## src/rtl/up_down_dir_decoder.sv

```systemverilog
// Direction recovery monitor for an up/down count stream.
// Flags wrap-around, reversals, illegal jumps, run length and stall.
module up_down_dir_decoder #(
    parameter int WIDTH    = 3,
    parameter int RUN_W    = 4,
    parameter int HOLD_MAX = 4
) (
    input  logic             clk,
    input  logic             rst,
    input  logic             valid_in,
    input  logic [WIDTH-1:0] count_in,
    output logic             mode_out,
    output logic             dir_valid,
    output logic             wrap,
    output logic             reversal,
    output logic             step_err,
    output logic             stall,
    output logic [RUN_W-1:0] step_cnt
);

    typedef enum logic [2:0] {ACQ, SYNC, UP, DOWN, ERR} state_t;

    localparam logic [WIDTH-1:0] MAXV     = '1;
    localparam logic [RUN_W-1:0] RUN_MAX  = '1;
    localparam logic [RUN_W-1:0] HOLD_LIM = RUN_W'(HOLD_MAX);

    state_t           state;
    logic [WIDTH-1:0] prev;
    logic [RUN_W-1:0] hold_cnt;

    logic [WIDTH-1:0] delta;
    logic             is_up;
    logic             is_dn;
    logic             is_hold;
    logic             wrap_hit;
    logic             same_dir;
    logic             opp_dir;
    logic [RUN_W-1:0] hold_inc;
    logic [RUN_W-1:0] run_inc;

    always_comb begin
        delta    = count_in - prev;
        is_up    = (delta == WIDTH'(1));
        is_dn    = (delta == MAXV);
        is_hold  = (delta == '0);
        // max->0 going up, or 0->max going down
        wrap_hit = (is_up && count_in == '0) || (is_dn && prev == '0);
        same_dir = (is_up && state == UP) || (is_dn && state == DOWN);
        opp_dir  = (is_up && state == DOWN) || (is_dn && state == UP);
        hold_inc = (hold_cnt == RUN_MAX) ? hold_cnt : hold_cnt + 1'b1;
        run_inc  = (step_cnt == RUN_MAX) ? step_cnt : step_cnt + 1'b1;
    end

    always_ff @(posedge clk) begin
        if (rst) begin
            state     <= ACQ;
            prev      <= '0;
            hold_cnt  <= '0;
            mode_out  <= 1'b0;
            dir_valid <= 1'b0;
            wrap      <= 1'b0;
            reversal  <= 1'b0;
            step_err  <= 1'b0;
            stall     <= 1'b0;
            step_cnt  <= '0;
        end else if (valid_in) begin
            prev     <= count_in;
            wrap     <= 1'b0;
            reversal <= 1'b0;
            step_err <= 1'b0;
            unique case (state)
                // no reference yet: this sample only seeds prev
                ACQ, ERR: begin
                    state     <= SYNC;
                    dir_valid <= 1'b0;
                end
                default: begin
                    unique case (1'b1)
                        is_up, is_dn: begin
                            state     <= is_up ? UP : DOWN;
                            mode_out  <= is_dn;
                            dir_valid <= 1'b1;
                            wrap      <= wrap_hit;
                            reversal  <= opp_dir;
                            step_cnt  <= same_dir ? run_inc : RUN_W'(1);
                            hold_cnt  <= '0;
                            stall     <= 1'b0;
                        end
                        is_hold: begin
                            hold_cnt <= hold_inc;
                            stall    <= (hold_inc >= HOLD_LIM);
                        end
                        default: begin
                            state     <= ERR;
                            dir_valid <= 1'b0;
                            step_err  <= 1'b1;
                            step_cnt  <= '0;
                            hold_cnt  <= '0;
                            stall     <= 1'b0;
                        end
                    endcase
                end
            endcase
        end else begin
            wrap     <= 1'b0;
            reversal <= 1'b0;
            step_err <= 1'b0;
        end
    end

endmodule

```

## config.mk

```make
export PLATFORM = asap7
export DESIGN_NAME = up_down_dir_decoder
export DESIGN_NICKNAME = d
export VERILOG_FILES = /design/src/rtl/up_down_dir_decoder.sv
export SDC_FILE = /design/constraint.sdc
export NUM_CORES = 1
export LEC_CHECK = 0
export ABC_AREA = 1
export BUFFER_PORTS_ARGS = -buffer_cell BUFx2_ASAP7_75t_R
export CAP_MARGIN = 20
export CELL_PAD_IN_SITES_DETAIL_PLACEMENT = 1
export CELL_PAD_IN_SITES_GLOBAL_PLACEMENT = 1
export CORE_UTILIZATION = 45
export CORNER = BC
export CTS_CLUSTER_DIAMETER = 25
export CTS_CLUSTER_SIZE = 25
export DETAILED_ROUTE_END_ITERATION = 6
export PLACE_DENSITY_LB_ADDON = 0.08
export SYNTH_ARGS = -nofsm -noshare
export SYNTH_HDL_FRONTEND = slang
export SYNTH_SLANG_ARGS = --single-unit
export TNS_END_PERCENT = 30
```

## constraint.sdc

```tcl
# times in ps, capacitances in fF
create_clock -name clk -period 630 [get_ports clk]
set_clock_uncertainty 10 [all_clocks]
set_input_delay 94.5 -clock clk [delete_from_list [all_inputs] [get_ports clk]]
set_output_delay 94.5 -clock clk [all_outputs]
set_load 1 [all_outputs]
```

======== Word-level counts from Yosys, hierarchy flattened ========
Index checks and enable logic that the tools add are counted.
operators by class
  $add $sub $neg .......................... 3
  order comparisons ....................... 1
  reductions and logical operators ........ 22
  bitwise logic cells ..................... 4
  eq/ne operators ......................... 9
  muxes and demuxes ....................... 12
operators by type and width
  operator                                                           count
  two-way mux 4 bit                                                  4
  zero test 3 bit                                                    4
  adder 4 x 1 -> 4 bit, second input constant                        2
  equality test 4 bit, second input constant                         2
  one-hot mux 4 bit (2 select lines)                                 1
  equality test 3 x 2 -> 1 bit, second input constant                2
  equality test 3 bit, second input constant                         2
  logical AND 1 bit                                                  6
  one-hot mux 3 bit (2 select lines)                                 1
  OR reduction 5 bit                                                 1
  greater-or-equal comparator 4 x 3 -> 1 bit, second input constant  1
  two-way mux 1 bit                                                  4
  NOT 1 bit                                                          4
  AND reduction 2 bit                                                2
  AND reduction 4 bit                                                1
  OR reduction 2 bit                                                 2
  OR reduction 4 bit                                                 1
  equality test 3 x 1 -> 1 bit, second input constant                1
  logical OR 1 bit                                                   3
  two-way mux 3 bit                                                  1
  inequality test 3 bit, second input constant                       1
  AND reduction 3 bit                                                1
  OR reduction 3 bit                                                 1
  subtractor 3 bit                                                   1
  2 further kinds                                                    2
word-level totals
  logic and storage cells ................. 61
  bits of input ports ..................... 6
  output and inout port bits .............. 10
  register bits after elaboration ......... 20

======== Logic depth before layout (Yosys ltp) ========
Gate-level depths: netlist of the first run.
  depth after elaboration ................. 6
  mapped depth ............................ 10
  depth with buffers taken out ............ 10

======== Worst setup path after synthesis of the first run ========
Ideal clock, no wire load.
  kind .................................... input-to-reg
  from .................................... in count_in[1]
  to ...................................... reg step_cnt[2]
  library setup time ...................... 15.4 ps
  data arrival time ....................... 271.2 ps
  path buffers ............................ 0
  required time ........................... 604.6 ps
  stages on the path ...................... 10
  slack ................................... 333.4 ps
  cell sequence ........................... INVx1 > FAx1 > INVx1 > NAND2x2 > AOI21x1 > NAND2x2 > NAND2x1 > AOI21x1 > NOR2x1 > NOR2x2
between the ends
  longest elaborated chain between the ends .. 6
  elaborated cells on any way between the ends .. 13
  classes of those cells .................. add/sub (1); eq/ne (3); mux (2); bitwise (1); reduce/logical (6)
ends and longest elaborated chain
  what                                                                                        line    text
  from (decl)                                                                                 11      input logic [WIDTH-1:0] count_in,
  subtractor 3 bit (*)                                                                        42      delta = count_in - prev;
  equality test 3 x 1 -> 1 bit or equality test 3 bit (tied branches)                         43, 44
  logical AND 1 bit                                                                           48      same_dir = (is_up && state == UP) || (is_dn && state == DOWN);
  logical OR 1 bit                                                                            48
  inequality test 3 bit (no source line) or two-way mux 4 bit (tied branches)                 -
  AND reduction 4 bit (no source line) or one-hot mux 4 bit (2 select lines) (tied branches)  -
  to (signal assigned)                                                                        85      step_cnt <= same_dir ? run_inc : RUN_W'(1);
  to (decl)                                                                                   18      output logic [RUN_W-1:0] step_cnt
Every way passes the cells marked *; elsewhere a longest branch is shown, timed or not.
A chain may end at the register's enable or synchronous reset.

======== Worst setup path after layout of the first run ========
  from .................................... in count_in[0]
  to ...................................... reg step_cnt[1]
The elaborated chain is that of the path after synthesis.

==> results of run 1 <==
worst max-delay path: stages:
cell,delay (ps)
BUFx2,15
NOR2x1,13
FAx1,55
INVx1,17
NAND2x2,10
AOI21x1,28
NAND2x2,15
NAND2x1,19
AND2x2,17
NAND2x1,7
AOI21x1,9
power by group through the flow:
stage / combinational, mW / sequential, mW / clock, mW
after global placement: 0.0299 / 0.0523 / 0
after floorplan: 0.0269 / 0.0521 / 0
final: 0.0298 / 0.0505 / 0.0323
after global routing: 0.0314 / 0.0507 / 0.0339
after CTS: 0.0302 / 0.0505 / 0.0327
after detailed placement: 0.0301 / 0.0523 / 0
kinds of logic (layout without fill, tap and decap cells):
kind of cell    after synthesis  after routing  synth area share
buf+inv                      33             48            0.0992
xor+xnor                      8              8            0.0734
flops                        19             19             0.306
compound gates               35             35             0.209
fa+ha+maj                     1              1            0.0113
simple gates                 50             50             0.301
routing by layer:
metal  up-vias  wire length, um
M7           -                0
M6           0                0
M2         672              128
M4          13               16
M5           0                9
M3          38              155
M1         493                -
how the worst max path moves through the flow:
stage                      startpoint                  endpoint  cells past startpoint
after floorplan           count_in[1]  step_cnt[2]$_SDFFE_PP0P_                     10
after global placement    count_in[0]  step_cnt[2]$_SDFFE_PP0P_                     11
after detailed placement  count_in[0]  step_cnt[2]$_SDFFE_PP0P_                     11
after CTS                 count_in[0]  step_cnt[1]$_SDFFE_PP0P_                     11
after global routing      count_in[0]  step_cnt[1]$_SDFFE_PP0P_                     11
final                     count_in[0]  step_cnt[1]$_SDFFE_PP0P_                     11
per-stage QoR:
| stage | utilization | hold WS, ps | total power [mW] | cell area (um^2) | std cells |
|---|---|---|---|---|---|
| 6_report | 0.528 | 37.0 | 0.113 | 20.6 | 207 |
| 5_1_grt | 0.528 | 39.7 | 0.116 | 20.6 | 207 |
| 4_1_cts | 0.528 | 37.7 | 0.113 | 20.6 | 207 |
| 3_5_place_dp | 0.517 | 37.0 | 0.0824 | 20.1 | 203 |
| 3_3_place_gp | 0.517 | 36.7 | 0.0821 | 20.1 | 203 |
| 2_1_floorplan | - | 35.7 | 0.0789 | 18.1 | 146 |
cell usage in the layout (no fill, tap or decap), types with 2 or more instances in the layout:
| master | count |
|---|---|
| NAND2x1 | 7 |
| NAND3x1 | 5 |
| OAI21x1 | 6 |
| DFFHQNx1 | 19 |
| NAND2x2 | 5 |
| NOR2x1 | 11 |
| XOR2x2 | 4 |
| INVx2 | 3 |
| XNOR2x1 | 2 |
| AND2x2 | 7 |
| NOR3x1 | 3 |
| NOR2x2 | 2 |
| BUFx2 | 18 |
| AND3x1 | 7 |
| INVx1 | 24 |
| OA21x2 | 7 |
| AO21x1 | 8 |
| OR5x1 | 2 |
| AOI21x1 | 9 |
| OA211x2 | 2 |
| AO32x1 | 2 |
layout make-up:
| type | instances | area [um^2] |
|---|---|---|
| timing repair buffer | 15 | 1.09 |
| fill | 286 | 18.3 |
| tap | 46 | 1.34 |
| clock buffer | 4 | 0.452 |
| sequential | 19 | 5.54 |
| inverter | 29 | 1.39 |
| multi-input combinational | 94 | 10.7 |
registers in the layout (all words and copies together), names as in the netlist:
register,flops
mode_out,1
step_cnt,4
prev,3
step_err,1
reversal,1
hold_cnt,4
stall,1
state,3
wrap,1
==> out/qor.yml, run 1 <==
ir_worst_vdd_v: 0.00148
syn_area_per_cell_um2: 0.124
rows: 23
drv_cap: 0
die_h_um: 8.34
yosys-top-cells-count: "INVx1, DFFHQNx1, NOR2x1"
cts.path.max_buffers: 2
cts_setup_buffers: 0
io-pin-count: 16
critPathArrivalTime_ps: 303
cts_made_buffers: 3
place_ws_ps: 300
top_usage_layer: "M2"
globalRoutem4Util: 0.0169
worstSetupPathType: "input pin to flip-flop"
yosysMostFrequentCell: "INVx1"
grt_pass1_vias: 1261
drt-wirelength-per-cell_um: 1.50
clkPwrFrac: 0.287
period_share: 0.457
p_sw_mw: 0.0357
yosysTopAreaCell: "DFFHQNx1"
holdCritStartpoint: "hold_cnt[3]$_SDFFE_PP0P_"
internal-power_mw: 0.0769
drt_pre_antenna_iters: 3
path_clk_slew_ps: 26
drt_iter0_drc: 9
cts_hold_buf: 0
p_comb_frac: 0.265
yosysSeqAreaShare: 0.306
synth_area_leaders: "DFFHQNx1, AOI21x1, INVx1, NOR2x1, NAND3x1"
syn_nets: 153
timing.setup.tns_ps: 0
status: "finished, final reports clean"
start_util: 0.465
die-width_um: 8.34
grt_pass1_wl_um: 538
htree_levels: 1
reg2reg_from: "prev[1]$_SDFFE_PP0P_"
syn_area_um2: 18.1
synthCells: 146
switching_share: 0.317
powerDensity_mw_per_mm2: 5480
area_growth_pct: 13.7
gp_congestion: 0.476
max_clock_freq_ghz: 3.47
yosysWarnings: 1
port_buffers: 15
dpl.hpwl_um: 262
holdPathStages: 2
r2r-end: "step_cnt[1]$_SDFFE_PP0P_"
wl_um: 310
grt_use_m3: 0.127
drive_gt1_frac: 0.329
synth_cell_types: 30
ff2ff_setup_slack_ps: 366
grt.total_usage: 0.0621
hold_viol: 0
synth_top_cell_area_share: 0.306
cts.sinks: 19
use_m2: 0.136
final_nets: 169
n_antenna_cell: 0
die-area_um2: 69.5
routed_via_density: 5.87
hold_end: "hold_cnt[2]$_SDFFE_PP0P_"
drtAntennaViolNets: 0
gr-total-overflow: 0
synth-seq-cells: 19
cp_max_fo: 5
ctsResizeCount: 0
hold_class: "flip-flop to flip-flop"
cts_tree: "built"
slew_headroom: 0.764
setup_viol: 0
clock_latency_ps: 34
seq_power_share: 0.448
async_reset_ff_frac: 0
cp.required_ps: 645
via_count: 1216
cp-end-kind: "flip-flop"
min_period_ps: 288
cts_root_buf: "BUFx2"
maxSlewViolCount: 0
p_leak_nw: 12.6
grt_max_degree: 14
r2r_cells: 10
synth_ff_type: "DFFHQNx1"
remaining_drc_errors: 0
fin_ws_ps: 342
core_area_um2: 38.9
rsz0062_at_grt: "no"
setup.worst_path.start_class: "input pin"
worst_pin_slew_ps: 75.4
Note: power is estimated with default switching activity, not from simulation.
==> inputs of run 2 (changes only) <==
==> constraint.sdc (replaced) <==
# times in ps, capacitances in fF
create_clock -name clk -period 285 [get_ports clk]
set_clock_uncertainty 10 [all_clocks]
set_input_delay 42.75 -clock clk [delete_from_list [all_inputs] [get_ports clk]]
set_output_delay 42.75 -clock clk [all_outputs]
set_load 1 [all_outputs]
==> run 2 against run 1 <==
Against the previous run: core utilization increased by 0.26 points; sequential power increased by 120%; clock-buffer cell count unchanged; non-clock buffer count increased by 3; sequential share of layout area decreased by 0.13 points; combinational power increased by 130%; critical path depth decreased by 1; final cell count increased by 1.4%; final area increased by 0.50%; via count decreased by 1.6%; first-iteration DRC count increased by 110%; critical path type is now flip-flop to flip-flop.
==> out/qor.yml, run 2 (synthesized netlist as in run 1, its figures left out) <==
wl_m4_um: 15  # -6.3%
port_buffers: 15  # unchanged
io-pin-count: 16  # unchanged
die-area_um2: 69.5  # unchanged
cts_tree: "built"
grt.total_usage: 0.0662  # +0.00414
p_leak_nw: 12.6  # +0.72%
place_ws_ps: 23.6  # -276 ps
ctsResizeCount: 0  # unchanged
highest_layer: "M5"
holdPathStages: 2  # unchanged
wl_um: 332  # +7.1%
fin_ws_ps: 39.2  # -303 ps
r2r_cells: 10  # unchanged
status: "finished, final reports clean"
path_clk_slew_ps: 25  # about the same
rows: 23  # unchanged
cts_root_buf: "BUFx2"
r2r-end: "step_cnt[2]$_SDFFE_PP0P_"
cts.sinks: 19  # unchanged
start_util: 0.465  # unchanged
critPathArrivalTime_ps: 262  # -41 ps
regArea_um2: 5.54  # unchanged
place_inst: 206  # +1.5%
grt_pass1_wl_um: 574  # +6.7%
grt_max_degree: 14  # unchanged
setup.worst_path.start_class: "flip-flop"
drtAntennaViolNets: 0  # unchanged
ff2ff_setup_slack_ps: 39  # -327 ps
max_clock_freq_ghz: 4.07
reg_top3: "hold_cnt (4), step_cnt (4)"
cp-end-kind: "flip-flop"
maxSlewViolCount: 0  # unchanged
remaining_drc_errors: 0  # unchanged
area_growth_pct: 14.3
final_cells: 210  # +1.4%
n_antenna_cell: 0  # unchanged
holdCritStartpoint: "rst"
drv_cap: 0  # unchanged
die-width_um: 8.34  # unchanged
fillCellCount: 301  # +5.2%
worstSetupPathType: "flip-flop to flip-flop"
cp_max_fo: 3  # -2
htree_levels: 1  # unchanged
die_h_um: 8.34  # unchanged
setup_viol: 0  # unchanged
multi_input_area_um2: 10.7  # unchanged
cts_hold_buf: 0  # unchanged
drt_iter0_drc: 19  # +10
period_share: 0.863
hold_class: "input pin to flip-flop"
wl_m3_um: 178  # +15%
routed_via_density: 5.70  # -3.0%
hold_viol: 0  # unchanged
reg2reg_from: "prev[1]$_SDFFE_PP0P_"
clock_latency_ps: 34  # about the same
ir_worst_vdd_v: 0.00257  # +73%
via_count: 1196  # -1.6%
hold_end: "step_cnt[1]$_SDFFE_PP0P_"
gr-total-overflow: 0  # unchanged
rsz0062_at_grt: "no"
cts_made_buffers: 3  # unchanged
min_period_ps: 246
cts.path.max_buffers: 2  # unchanged
drt-wirelength-per-cell_um: 1.58  # +5.6%
timing.setup.tns_ps: 0  # unchanged
wl_m2_um: 126  # -1.6%
gp_congestion: 0.473  # -0.63%
fin_hold_ws_ps: 10.2  # -26.8 ps
final_common_cell: "INVx1"
powerDensity_mw_per_mm2: 11200  # +100%
cp.required_ps: 302  # -343 ps
post-route-util: 0.531  # +0.00262
drt_pre_antenna_iters: 2  # -1
grt_pass1_vias: 1338  # +6.1%
final_nets: 172  # +1.8%
drive_gt1_frac: 0.341  # +0.0123
slew_headroom: 0.767  # +0.00220
worst_pin_slew_ps: 74.7  # -0.703 ps
dpl.hpwl_um: 278  # +6.3%
final_cell_mix: "INVx1, BUFx2, DFFHQNx1"
core_area_um2: 38.9  # unchanged
cts_setup_buffers: 0  # unchanged
==> run 2: cell types whose count changed in the layout (fill, tap and decap cells not counted), sizes merged <==
cell and change:
BUF +3
==> run 2: through the flow <==
stage          cell area [um^2]  power, mW
3_5_place_dp               20.4      0.185
5_1_grt                    20.7      0.238
2_1_floorplan              18.1      0.174
3_3_place_gp               20.4      0.183
6_report                   20.7      0.231
4_1_cts                    20.7      0.233
==> run 2: area by class of cell <==
cell class | count | share of cell area
multi-input cells | 94 | 0.520
flip-flops and latches | 19 | 0.268
inverters | 29 | 0.0670
repair buffers | 18 | 0.0656
well taps | 46 | 0.0649
clock buffers | 4 | 0.0141
==> run 2: critical path: stages, from the launching register on <==
cell	delay, ps
DFFHQNx1	42
INVx1	18
FAx1	47
INVx1	16
NAND2x2	15
AOI21x1	16
NAND2x2	16
NAND2x1	13
AOI21x1	19
NOR2x1	15
NOR2x2	9
==> run 2: how the worst max path moves through the flow <==
stage,startpoint,to,slack (ps),depth (start not counted)
2_1_floorplan,prev[0]$_SDFFE_PP0P_,step_cnt[2]$_SDFFE_PP0P_,35,10
3_3_place_gp,count_in[0],step_cnt[2]$_SDFFE_PP0P_,29,10
3_5_place_dp,count_in[0],step_cnt[2]$_SDFFE_PP0P_,24,11
4_1_cts,prev[1]$_SDFFE_PP0P_,step_cnt[2]$_SDFFE_PP0P_,38,10
5_1_grt,prev[1]$_SDFFE_PP0P_,step_cnt[2]$_SDFFE_PP0P_,28,10
6_report,prev[1]$_SDFFE_PP0P_,step_cnt[2]$_SDFFE_PP0P_,39,10
==> run 2: metal layers <==
metal,up-vias,global-route usage
M1,497,-
M2,646,0.131
M3,37,0.150
M4,16,0.0151
M5,0,0.0235
M6,0,0
M7,-,0
==> run 2: power breakdown <==
| part | internal (mW) | total, mW | leakage, nW | switching (mW) |
|---|---|---|---|---|
| logic | 0.0271 | 0.0684 | 9.37 | 0.0413 |
| clock network | 0.0188 | 0.0509 | 0.174 | 0.0321 |
| registers | 0.107 | 0.112 | 3.10 | 0.00516 |
| total | 0.152 | 0.231 | 12.6 | 0.0786 |
==> inputs of run 3 (changes only) <==
--- a/config.mk
+++ b/config.mk
@@ -10,6 +10,7 @@
 export CAP_MARGIN = 20
 export CELL_PAD_IN_SITES_DETAIL_PLACEMENT = 1
 export CELL_PAD_IN_SITES_GLOBAL_PLACEMENT = 1
+export CORE_ASPECT_RATIO = 1.25
 export CORE_UTILIZATION = 45
 export CORNER = BC
 export CTS_CLUSTER_DIAMETER = 25
==> run 3 against run 2 <==
Against the previous run: die area increased by 0.23%; critical path depth unchanged; setup slack got worse by 1.5 ps; global-route usage down 0.54 points; sequential power about the same; sequential share of layout area shrank 0.15 points; register-to-register slack lost 2 ps; non-clock buffer count is the same; total power grew 0.12%; critical endpoint unchanged.
==> out/qor.yml, run 3 (synthesized netlist as in run 1, its figures left out) <==
cts_root_buf: "BUFx2"
cts_made_buffers: 3  # unchanged
setup_viol: 0  # unchanged
timing.setup.tns_ps: 0  # unchanged
min_period_ps: 247  # +1.51 ps
holdPathStages: 2  # unchanged
cp_cell_sequence: "INVx1, FAx1, INVx1, NAND2x2, AOI21x1, NAND2x2, NAND2x1, AOI21x1, NOR2x1, NOR2x2"
p_leak_nw: 12.6  # unchanged
ff2ff_setup_slack_ps: 38  # -2 ps
path_clk_slew_ps: 25  # about the same
grt_max_degree: 14  # unchanged
hold_end: "step_cnt[1]$_SDFFE_PP0P_"
htree_levels: 1  # unchanged
cts_setup_buffers: 0  # unchanged
drv_cap: 0  # unchanged
reg2reg_from: "prev[1]$_SDFFE_PP0P_"
cts.path.max_buffers: 2  # unchanged
cp-end-kind: "flip-flop"
regArea_um2: 5.54  # unchanged
worstSetupPathType: "flip-flop to flip-flop"
die-width_um: 7.67  # -8.0%
holdCritStartpoint: "rst"
clock_latency_ps: 34  # about the same
rows: 25  # +8.7%
worst_pin_slew_ps: 75.6  # +0.845 ps
port_buffers: 15  # unchanged
core_area_um2: 37.9  # -2.5%
area_growth_pct: 14.9
cpPeakStageDelay_ps: 47  # about the same
grt_pass1_wl_um: 547  # -4.7%
maxSlewViolCount: 0  # unchanged
fillCellCount: 288  # -4.3%
ir_worst_vdd_v: 0.00496  # +93%
multi_input_area_um2: 10.7  # unchanged
critPathTopFamily: "simple AND/OR/NAND/NOR gates"
powerDensity_mw_per_mm2: 11100  # -0.44%
slowest_stage: "FAx1"
cts.sinks: 19  # unchanged
r2r-end: "step_cnt[2]$_SDFFE_PP0P_"
total_power_mw: 0.231  # +0.12%
r2r_cells: 10  # unchanged
dpl.hpwl_um: 262  # -5.7%
hold_viol: 0  # unchanged
final_cell_mix: "INVx1, BUFx2, DFFHQNx1"
ctsResizeCount: 0  # unchanged
setup.worst_path.start_class: "flip-flop"
via_count: 1208  # +1.0%
max_clock_freq_ghz: 4.04  # -0.61%
gp_congestion: 0.504  # +6.5%
critPathArrivalTime_ps: 263  # about the same
final_common_cell: "INVx1"
drt_iter0_drc: 25  # +6
io-pin-count: 16  # unchanged
cts_hold_buf: 0  # unchanged
reg_top3: "hold_cnt (4), step_cnt (4)"
cp_max_fo: 3  # unchanged
wl_um: 314  # -5.4%
drtAntennaViolNets: 0  # unchanged
cts_tree: "built"
n_antenna_cell: 0  # unchanged
final_nets: 172  # unchanged
drive_gt1_frac: 0.341  # unchanged
fin_hold_ws_ps: 10.9  # +0.653 ps
drt-wirelength-per-cell_um: 1.47  # -7.2%
grt.total_usage: 0.0608  # -0.00544
status: "finished, final reports clean"
slew_headroom: 0.764  # -0.00264
rsz0062_at_grt: "no"
remaining_drc_errors: 0  # unchanged
cp.required_ps: 301  # about the same
hold_class: "input pin to flip-flop"
critical_path_buf_inv_count: 2  # unchanged
grt_pass1_vias: 1277  # -4.6%
die-area_um2: 69.7  # +0.23%
start_util: 0.477  # +0.0122
die_h_um: 9.09  # +9.0%
drt_pre_antenna_iters: 2  # unchanged
routed_via_density: 5.64  # -0.88%
period_share: 0.868  # +0.00529
gr-total-overflow: 0  # unchanged
## run 3: cell counts in the layout (fill, tap and decap cells not counted)
No cell type changed its count.
## run 3: where the power goes
part	switching (mW)	internal [mW]	total (mW)
clock	0.0327	0.0188	0.0515
sequential	0.00498	0.107	0.111
combinational	0.0412	0.0271	0.0683
total	0.0788	0.152	0.231
## run 3: stage by stage
stage / util / std cells / setup WS [ps] / instance area [um^2]
CTS: 0.548 / 214 / 36.6 / 20.8
global placement: 0.540 / 210 / 29.5 / 20.5
global route: 0.548 / 214 / 25.5 / 20.8
floorplan: - / 146 / 35.3 / 18.1
detailed placement: 0.540 / 210 / 23.4 / 20.5
finish: 0.548 / 214 / 37.7 / 20.8
## run 3: area by class of cell
| class | instances | share of cell area |
|---|---|---|
| Multi-Input combinational cell | 94 | 0.517 |
| Sequential cell | 19 | 0.267 |
| Tap cell | 50 | 0.0702 |
| Inverter | 29 | 0.0667 |
| Timing Repair Buffer | 18 | 0.0653 |
| Clock buffer | 4 | 0.0140 |
## run 3: worst max path at each step
stage,end,depth (start not counted),start,slack [ps]
2_1_floorplan,step_cnt[2]$_SDFFE_PP0P_,10,prev[0]$_SDFFE_PP0P_,35
3_3_place_gp,step_cnt[2]$_SDFFE_PP0P_,10,count_in[0],30
3_5_place_dp,step_cnt[2]$_SDFFE_PP0P_,10,count_in[0],23
4_1_cts,step_cnt[2]$_SDFFE_PP0P_,10,prev[1]$_SDFFE_PP0P_,37
5_1_grt,step_cnt[2]$_SDFFE_PP0P_,10,prev[1]$_SDFFE_PP0P_,26
6_report,step_cnt[2]$_SDFFE_PP0P_,10,prev[1]$_SDFFE_PP0P_,38
## run 3: per-layer routing
metal  part of all wire  up-vias  wire length [um]  GRT usage
M1                    -      497                 -          -
M2                 0.39      670               124      0.126
M3                 0.54       30               170      0.133
M4                0.025       11                 8     0.0119
M5                0.035        0                11     0.0211
M6                    0        0                 0          0
M7                    0        -                 0          0
